--- config.mk ---
export PLATFORM = asap7
export DESIGN_NAME = ula_flat
export DESIGN_NICKNAME = d
export VERILOG_FILES = /design/src/rtl/ula_pkg.sv /design/src/rtl/ula_if.sv /design/src/rtl/ula_addsub.sv /design/src/rtl/ula.sv /design/src/flat_wrapper.sv
export SDC_FILE = /design/constraint.sdc
export NUM_CORES = 1
export LEC_CHECK = 0
export ABC_AREA = 1
export BUFFER_PORTS_ARGS = -buffer_cell BUFx2_ASAP7_75t_R
export CORE_ASPECT_RATIO = 0.5
export CORE_MARGIN = 1
export CORE_UTILIZATION = 55
export CORNER = TC
export DETAILED_ROUTE_END_ITERATION = 7
export PLACE_DENSITY = 0.75
export RECOVER_POWER = 25
export SKIP_CTS_REPAIR_TIMING = 1
export SLEW_MARGIN = 30
export SYNTH_ARGS = -nofsm -noshare
export SYNTH_HDL_FRONTEND = slang
export SYNTH_SLANG_ARGS = --single-unit
--- constraint.sdc ---
# times in ps, capacitances in fF
create_clock -name clk -period 1115 [get_ports clk]
set_input_delay 111.5 -clock clk [delete_from_list [all_inputs] [get_ports clk]]
set_output_delay 111.5 -clock clk [all_outputs]
set_load 0.5 [all_outputs]
--- src/rtl/ula_pkg.sv ---
// Shared opcodes and datapath width for the execute-stage ALU.
package ula_pkg;
    localparam int ULA_WIDTH = 32;

    localparam logic [3:0] ULA_AND = 4'b0000;
    localparam logic [3:0] ULA_OR  = 4'b0001;
    localparam logic [3:0] ULA_ADD = 4'b0010;
    localparam logic [3:0] ULA_SUB = 4'b0110;
    localparam logic [3:0] ULA_SLT = 4'b0111;
    localparam logic [3:0] ULA_NOR = 4'b1100;
endpackage

--- src/rtl/ula_if.sv ---
// ALU operand/result bundle; vectors are big-endian, bit 0 is the MSB/sign.
interface ula_if import ula_pkg::*; #(
    parameter int WIDTH = ULA_WIDTH
) ();
    logic [0:3]       inputULA;
    logic [0:WIDTH-1] a;
    logic [0:WIDTH-1] b;
    logic [0:WIDTH-1] outputULA;
    logic             zero;
    logic             overflow;

    modport master (output inputULA, a, b, input outputULA, zero, overflow);
    modport slave  (input inputULA, a, b, output outputULA, zero, overflow);
endinterface

--- src/rtl/ula_addsub.sv ---
// Shared adder/subtractor for ADD, SUB and SLT; subtraction is a + ~b + 1.
module ula_addsub import ula_pkg::*; #(
    parameter int WIDTH = ULA_WIDTH
) (
    input  logic             i_sub,
    input  logic [0:WIDTH-1] i_a,
    input  logic [0:WIDTH-1] i_b,
    output logic [0:WIDTH-1] o_sum,
    output logic             o_overflow
);
    logic [0:WIDTH-1] w_b_eff;
    logic [0:WIDTH-1] w_cin;

    assign w_b_eff = i_sub ? ~i_b : i_b;
    assign w_cin   = {{(WIDTH-1){1'b0}}, i_sub};
    assign o_sum   = i_a + w_b_eff + w_cin;

    // Signed overflow: operands (after inversion) agree in sign but the sum does not.
    assign o_overflow = (i_a[0] == w_b_eff[0]) && (o_sum[0] != i_a[0]);
endmodule

--- src/rtl/ula.sv ---
// 32-bit MIPS-style ALU with registered result, zero and overflow flags.
module ula import ula_pkg::*; #(
    parameter int WIDTH = ULA_WIDTH
) (
    input  logic  clk,
    input  logic  reset,
    ula_if.slave  bus
);
    logic             w_sub;
    logic [0:WIDTH-1] w_sum;
    logic             w_add_ovf;
    logic [0:WIDTH-1] w_result;
    logic             w_ovf;
    logic             w_zero;

    logic [0:WIDTH-1] r_result;
    logic             r_zero;
    logic             r_ovf;

    assign w_sub = (bus.inputULA == ULA_SUB) || (bus.inputULA == ULA_SLT);

    ula_addsub #(.WIDTH(WIDTH)) u_addsub (
        .i_sub      (w_sub),
        .i_a        (bus.a),
        .i_b        (bus.b),
        .o_sum      (w_sum),
        .o_overflow (w_add_ovf)
    );

    // Unknown or X codes fall to the default arm, so outputs stay defined.
    always_comb begin
        w_result = '0;
        w_ovf    = 1'b0;
        case (bus.inputULA)
            ULA_AND: w_result = bus.a & bus.b;
            ULA_OR:  w_result = bus.a | bus.b;
            ULA_ADD: begin
                w_result = w_sum;
                w_ovf    = w_add_ovf;
            end
            ULA_SUB: begin
                w_result = w_sum;
                w_ovf    = w_add_ovf;
            end
            ULA_SLT: w_result = {{(WIDTH-1){1'b0}}, w_sum[0] ^ w_add_ovf};
            ULA_NOR: w_result = ~(bus.a | bus.b);
            default: begin
                w_result = '0;
                w_ovf    = 1'b0;
            end
        endcase
    end

    assign w_zero = (w_result == '0);

    always_ff @(posedge clk) begin
        if (reset) begin
            r_result <= '0;
            r_zero   <= 1'b1;
            r_ovf    <= 1'b0;
        end else begin
            r_result <= w_result;
            r_zero   <= w_zero;
            r_ovf    <= w_ovf;
        end
    end

    assign bus.outputULA = r_result;
    assign bus.zero      = r_zero;
    assign bus.overflow  = r_ovf;
endmodule

--- src/flat_wrapper.sv ---
// flat-port wrapper written by rule: the top's interface ports become plain ports
module ula_flat import ula_pkg::*;
#(
    parameter int WIDTH = ULA_WIDTH
)
  (clk, reset, bus_inputULA, bus_a, bus_b, bus_outputULA, bus_zero, bus_overflow);
  ula_if #(.WIDTH(WIDTH)) bus_i ();
  input  logic clk;
  input  logic reset;
  input wire logic [$bits(bus_i.inputULA)-1:0] bus_inputULA;
  input wire logic [$bits(bus_i.a)-1:0] bus_a;
  input wire logic [$bits(bus_i.b)-1:0] bus_b;
  output wire logic [$bits(bus_i.outputULA)-1:0] bus_outputULA;
  output wire logic [$bits(bus_i.zero)-1:0] bus_zero;
  output wire logic [$bits(bus_i.overflow)-1:0] bus_overflow;
  assign bus_i.inputULA = bus_inputULA;
  assign bus_i.a = bus_a;
  assign bus_i.b = bus_b;
  assign bus_outputULA = bus_i.outputULA;
  assign bus_zero = bus_i.zero;
  assign bus_overflow = bus_i.overflow;
  ula #(.WIDTH(WIDTH)) u_core (.clk(clk), .reset(reset), .bus(bus_i));
endmodule
* After elaboration in Yosys (flattened, before gate mapping) *
Index checks and enable logic that the tools add are counted.

operators by class
  reductions and logical operators = 6
  add/subtract/negate cells = 2
  bitwise gates (word level) = 6
  equal/unequal tests = 7
  multiplexer cells = 2

operators by type and width
  kind                count
  $pmux 32 s5         1
  $not 32->32         2
  $add 32x1->32       1
  $add 32x32->32      1
  $and 32x32->32      1
  $logic_not 32->1    1
  $mux 32             1
  $or 32x32->32       1
  $eq 4x3->1 const B  2
  $eq 4x1->1 const B  1
  $eq 4x2->1 const B  1
  $eq 4x4->1 const B  1
  $logic_not 4->1     1
  $reduce_or 2->1     2
  $eq 1x1->1          1
  $logic_and 1x1->1   1
  $logic_or 1x1->1    1
  $ne 1x1->1          1
  $not 1->1           1
  $xor 1x1->1         1

word-level totals
  bits of input ports = 70
  register bits after elaboration = 34
  word-level logic and storage cells = 26

* Depth between registers and ports, before layout *
Gate-level depths: netlist of run 1.

  depth after elaboration = 10
  depth in mapped cells = 20

* Cells and area by module *
A second synthesis of run 1 with hierarchy kept.

unflattened totals
  cell total of the unflattened synthesis = 983
  area, all modules = 106.274 um2

by module, submodules not included
  module      instances  cells an instance  sequential area each (um2)  area an instance (um2)
  ula_addsub  1          560                0.000                       59.486
  ula         1          423                9.914                       46.787

* Worst setup path after synthesis of run 1 *
OpenSTA, ideal clock, no wires.

  path kind = input to register
  start point = input bus_inputULA[2]
  end point = register u_core.r_zero (netlist: u_core.bus.zero)
  path buffers = 2
  data required time = 1108.3 ps
  library setup time = 6.7 ps
  slack = 627.8 ps
  stages = 16
  arrival time = 480.4 ps
  path through = BUFx6f > NAND3x2 > BUFx6f > XOR2x2 > FAx1 > INVx1 > NOR2x1 > AOI21x1 > NOR3x1 > NOR2x1 > OA21x2 > XOR2x1 > OAI21x1 > NOR2x1 > NAND3x1 > OAI21x1

between the ends
  word-level cells in the longest chain between the ends = 10
  elaborated cells between the ends (all ways) = 17
  classes of those cells = 2 x add/sub; 7 x eq/ne; 2 x mux; 1 x bitwise; 5 x reduce/logical

RTL lines
  element               RTL line              RTL
  start, declared       flat_wrapper.sv:10    input wire logic [$bits(bus_i.inputULA)-1:0] bus_inputULA;
  $eq 4x3->1            ula.sv:20, ula.sv:34
  $logic_or 1x1->1      ula.sv:20             assign w_sub = (bus.inputULA == ULA_SUB) || (bus.inputULA == ULA_SLT);
  $mux 32               ula_addsub.sv:14      assign w_b_eff = i_sub ? ~i_b : i_b;
  $add 32x32->32        ula_addsub.sv:16      assign o_sum = i_a + w_b_eff + w_cin;
  $add 32x1->32         ula_addsub.sv:16
  $ne 1x1->1            ula_addsub.sv:19      assign o_overflow = (i_a[0] == w_b_eff[0]) && (o_sum[0] != i_a[0]);
  $logic_and 1x1->1     ula_addsub.sv:19
  $xor 1x1->1           ula.sv:45             ULA_SLT: w_result = {{(WIDTH-1){1'b0}}, w_sum[0] ^ w_add_ovf};
  $pmux 32 s5 *         ula.sv:34             case (bus.inputULA)
  $logic_not 32->1 *    ula.sv:54             assign w_zero = (w_result == '0);
  end signal, assigned  ula.sv:63             r_zero <= w_zero;
  end, declared         ula.sv:17             logic r_zero;

Mark *: on every way between the ends. The rest lies on a longest branch, timed or not.
A chain may end at the register's enable or synchronous reset.

* Worst setup path after layout of run 1 *
Same ends and word-level chain as after synthesis.

==> reports/metrics.cfg, run 1 <==
[floorplanning]
initial_core_util=0.5624
core_um2=171.0
floorplan.rows=34
die_y_um=11.35
die_w_um=20.70
die_area_um2=235.0
ios=104

[power]
power_density_mw_per_mm2=1708
power.total_w=0.0001773
vdd_drop_max_v=0.0005247
p_leak_nw=81.67

[global_routing]
overflow=0
track_usage=0.1160
grt_max_degree=52
grt_pass1_vias=7222
grt_pass1_wl_mm=3.475

[place]
place_congestion=0.6483
io_buffers=103
dpl.hpwl_mm=1.874

[finish]
antennaDiodeCount=0
drive_gt1_frac=0.2412
nFillCells=1022
fin_nets=1092
area_growth_pct=7.883
fin_util=0.6067

[critical_path]
cp-end-kind=flop
slowest_stage=BUFx3
required_ps=1156
start_kind=primary input
arrival_ps=630
critPathMaxStageDelay_ps=80
cp_max_fo=51
critPathKind=in -> reg
crit_top_cell=NAND2x1
path_cells=BUFx2, NAND3x2, BUFx3, NOR2x1, OAI21x1, INVx1, NOR2x1, NAND2x1, NOR2x1, INVx1, OAI21x1, NAND2x1, NAND2x1, AOI21x1, AOI21x1, NAND2x1, NOR3x1, NAND2x1, OAI21x1

[routing]
drc=0
firstDrtPassIters=4
num_vias=7870
drt_iter0_markers=76
ant_nets=0
drt_wl_total_mm=2.211
wl_per_cell_um=2.032
via_per_inst=7.233

[synthesis]
syn-num-nets=1003
synth.avg_cell_area_um2=0.1032
ys_seq_area_frac=0.1031
synth_top_area_frac=0.1213
yosysWarnings=1
synth_cells=932
ys_types=34
ys_seq_elements=34
synth_area_leaders=AOI21x1 (12%), XOR2x2 (12%), NOR2x1 (12%), DFFHQNx1 (10%), NAND2x1 (10%)
yosys.area.top_type=AOI21x1
syn_area_um2=96.18

[cts]
cts.path.max_buffers=2
cts_tree=done
cts_root_buffer=BUFx4
cts_max_level=2
clock-sinks=34
clk_pin_slew_worst_paths_ps=21
cts_buffers=5

[timing]
finalHoldViolations=0
maxSlewViolCount=0
post-route-min-period_ps=589.5
period_share=0.5287
max_freq_ghz=1.696
finalSetupViolCount=0
slew_headroom=0.3255
setup_tns_ps=0
worst_slew_pin_slew_ps=215.8
rsz0062_at_grt=false

[job]
cap_violations=0

[worst_hold_path]
min_path_type=in -> reg

[outcome]
status=completed

final cells by class:
cell class | count | area (um^2) | share of cell area
Multi-Input combinational cell | 709 | 76.22 | 0.7346
Sequential cell | 34 | 9.914 | 0.09555
Timing Repair Buffer | 104 | 7.596 | 0.07320
Inverter | 167 | 7.421 | 0.07152
Tap cell | 68 | 1.983 | 0.01911
Clock buffer | 6 | 0.6269 | 0.006042
Yosys cell counts:
library cell	instances
INVx1	162
NOR2x1	127
NAND2x1	112
AOI21x1	100
OAI21x1	73
XOR2x2	71
AND3x1	49
OR3x1	43
AO21x1	37
DFFHQNx1	34
AND2x2	22
OA21x2	16
BUFx2	13
NAND3x1	12
NOR3x1	12
NOR2x2	8
XOR2x1	7
NAND2x2	5
OR2x2	5
BUFx6f	4
INVx2	4
AO32x1	3
BUFx12f	2
AND4x1	1
AO221x1	1
AO22x1	1
BUFx16f	1
BUFx3	1
BUFx8	1
FAx1	1
INVx4	1
NAND3x2	1
OA211x2	1
XNOR2x2	1
cell families after synthesis:
family,share of synthesized area
simple gates,0.3894
compound gates,0.2682
buf+inv,0.1044
xor+xnor,0.1328
flops,0.1031
fa+ha+maj,0.002122
flip-flops by register name (all words and copies together) (netlist names):
signal and flops:
u_core.bus.overflow 1, u_core.bus.outputULA 32, u_core.bus.zero 1
layer usage:
metal | share of wire | global-route usage | vias up | wire length [um]
M3 | 0.45 | 0.2279 | 501 | 1001
M2 | 0.41 | 0.2851 | 4160 | 898
M6 | 0 | 0 | 0 | 0
M1 | - | - | 3130 | -
M4 | 0.12 | 0.02861 | 79 | 255
M5 | 0.025 | 0.01738 | 0 | 55
M7 | 0 | 0 | - | 0
cells in the final DEF (no fill, tap or decap), drive strengths merged, types with 12 or more instances in the layout:
cell type  synthesis  layout
NAND2            117     117
OA21              16      16
AND3              49      49
OAI21             73      73
BUF               22     110
NAND3             13      13
INV              167     167
AND2              22      22
AOI21            100     100
NOR2             135     135
OR3               43      43
AO21              37      37
DFFHQN            34      34
NOR3              12      12
XOR2              78      78
where the power goes:
part           switching, W  internal, W
sequential      0.000000497    0.0000386
combinational     0.0000728    0.0000437
clock             0.0000118   0.00000978
total             0.0000851    0.0000921
final timing paths:
check	from	endpoint	slack, ps	cells after the start
min	bus_a[31]	u_core.bus.overflow	102	3
max	bus_inputULA[2]	u_core.bus.zero	526	19
metrics by stage:
step	area, um^2	instances	hold WS [ps]	setup slack [ps]
after floorplan	96.18	932	129.8	627.8
after global placement	103.1	1082	163.5	484.6
after detailed placement	103.1	1082	163.4	480.9
after CTS	103.8	1088	102.2	540.8
after global routing	103.8	1088	101.7	507.3
final	103.8	1088	102.2	525.5
worst max-delay path, delay by kind of cell:
kind / cells / cell delay [ps]
AND/OR/NAND/NOR: 10 / 220
buffers and inverters: 4 / 153
AO/OA/AOI/OAI: 5 / 111
No activity file was read; power rests on OpenSTA's default activity.
==> run 2, diff against run 1 <==
--- a/config.mk
+++ b/config.mk
@@ -5,14 +5,14 @@
 export SDC_FILE = /design/constraint.sdc
 export NUM_CORES = 1
 export LEC_CHECK = 0
-export ABC_AREA = 1
+export ABC_AREA = 0
 export BUFFER_PORTS_ARGS = -buffer_cell BUFx2_ASAP7_75t_R
 export CORE_ASPECT_RATIO = 0.5
 export CORE_MARGIN = 1
-export CORE_UTILIZATION = 55
+export CORE_UTILIZATION = 54
 export CORNER = TC
 export DETAILED_ROUTE_END_ITERATION = 7
-export PLACE_DENSITY = 0.75
+export PLACE_DENSITY = 0.77
 export RECOVER_POWER = 25
 export SKIP_CTS_REPAIR_TIMING = 1
 export SLEW_MARGIN = 30
==> constraint.sdc (replaced) <==
# times in ps, capacitances in fF
create_clock -name clk -period 500 [get_ports clk]
set_input_delay 50 -clock clk [delete_from_list [all_inputs] [get_ports clk]]
set_output_delay 50 -clock clk [all_outputs]
set_load 0.5 [all_outputs]
==> reports/metrics.cfg, run 2 <==
[routing]
wl_per_cell_um=2.319
route.m4.wl_um=329
via_per_inst=8.185
ant_nets=0
drt_wl_total_mm=2.600
drc=0
top_layer_used=M6
drt_iter0_markers=214
routedLengthm2_um=915
m3WireLength_mm=1.286
firstDrtPassIters=4
num_vias=9175

[critical_path]
critPathKind=in -> reg
slowest_stage=OR5x1
arrival_ps=531
cp-end-kind=flop
cp_top_family=simple AND/OR/NAND/NOR gates
critPathMaxStageDelay_ps=49
critical_path_buf_inv_count=3
cp_max_fo=4
start_kind=primary input
required_ps=540
path_cells=BUFx12f, CKINVDCx16, AND3x4, XNOR2x2, FAx1, BUFx3, XNOR2x2, XNOR2x2, AO22x1, OR4x1, AO211x2, OR4x1, OR5x1, OR4x1, OR5x1, OAI21x1

[power]
p_leak_nw=102.7
power_density_mw_per_mm2=3787
vdd_drop_max_v=0.001635

[finish]
fin_nets=1122
area_growth_pct=16.39
largest_reg_flops=32
fin_area_um2=117.8
final_cell_mix=BUFx3 (125), BUFx2 (102), INVx1 (94)
drive_gt1_frac=0.5214
antennaDiodeCount=0
mostFrequentLayoutCell=BUFx3
fin_cells=1121
fin_util=0.6450

[synthesis]
synth_top_area_frac=0.1362
ys_seq_area_frac=0.09793
ys_seq_elements=34
syn-num-nets=957
synth_area_leaders=XNOR2x2 (14%), DFFHQNx1 (9.8%), AO21x1 (7.2%), AND2x2 (5.6%), OA21x2 (5.0%)
ys_types=43
ys.flop_type=DFFHQNx1
synth.avg_cell_area_um2=0.1143
synth_cells=886
yosysWarnings=1
synthArstFlopShare=0
yosys.area.top_type=XNOR2x2
syn_area_um2=101.2
synth_most_common_cell=INVx1
netlist_top_cells_count=INVx1 (94), XNOR2x2 (86), AO21x1 (83)

[timing]
whs_ps=19.31
finalSetupViolCount=0
worst_slew_pin_slew_ps=171.2
post-route-min-period_ps=491.0
maxSlewViolCount=0
slew_headroom=0.4650
period_share=0.9820
max_freq_ghz=2.037
finalHoldViolations=0
setup_tns_ps=0

[floorplanning]
core_um2=182.7
die_y_um=11.68
die_w_um=21.36
floorplan.rows=35
ios=104
die_area_um2=249.6
initial_core_util=0.5542

[global_routing]
grt_pass1_vias=8359
grt_max_degree=34
overflow=0
grt_pass1_wl_mm=4.043
track_usage=0.1232

[place]
place_congestion=0.6191
placed_cells_incl_taps=1112
dpl.hpwl_mm=2.090
io_buffers=103
place_area_um2=116.4

[outcome]
status=completed

[cts]
clock-sinks=34
cts_max_level=2
clk_pin_slew_worst_paths_ps=20
cts_root_buffer=BUFx4
cts_tree=done
cts_buffers=5
cts.path.max_buffers=2

[job]
cap_violations=0

[worst_hold_path]
min_path_type=in -> reg

## run 2: layout make-up
| class | instances | area [um^2] |
|---|---|---|
| clock buffers | 7 | 0.9185 |
| fillers | 1042 | 64.85 |
| inverters | 97 | 4.666 |
| well taps | 70 | 2.041 |
| repair buffers | 232 | 19.19 |
| flip-flops and latches | 34 | 9.914 |
| multi-input cells | 681 | 81.11 |
## run 2: metal layers
| metal | vias up | global-route usage |
|---|---|---|
| M4 | 96 | 0.02703 |
| M3 | 678 | 0.2607 |
| M7 | - | 0 |
| M5 | 2 | 0.01794 |
| M2 | 4876 | 0.2860 |
| M1 | 3523 | - |
| M6 | 0 | 0 |
## run 2: metrics by stage
step | setup WS [ps] | power, W
6_report | 9.019 | 0.0004462
5_1_grt | -0.01416 | 0.0004597
4_1_cts | -11.75 | 0.0004429
3_5_place_dp | -70.65 | 0.0003837
3_3_place_gp | -66.07 | 0.0003800
2_1_floorplan | -85.17 | 0.0003103
## run 2: power by group
part           leakage, nW  internal, W  switching [W]  total [W]
clock                 1.21    0.0000348      0.0000266  0.0000614
combinational         93.9     0.000157       0.000139   0.000296
sequential            7.56    0.0000870     0.00000129  0.0000883
## run 2: worst paths after layout
kind	start	end	slack (ps)	cells after the start
setup / recovery	bus_inputULA[3]	u_core.bus.zero	9	16
hold / removal	reset	u_core.bus.outputULA[1]	19	2
## run 2: kinds of logic (layout without fill, tap and decap cells)
family,Yosys count,in the layout,share of synthesized area
compound gates,308,308,0.3852
buf+inv,171,336,0.1021
fa+ha+maj,10,10,0.01368
simple gates,267,267,0.2487
flops,34,34,0.09793
xor+xnor,96,96,0.1524
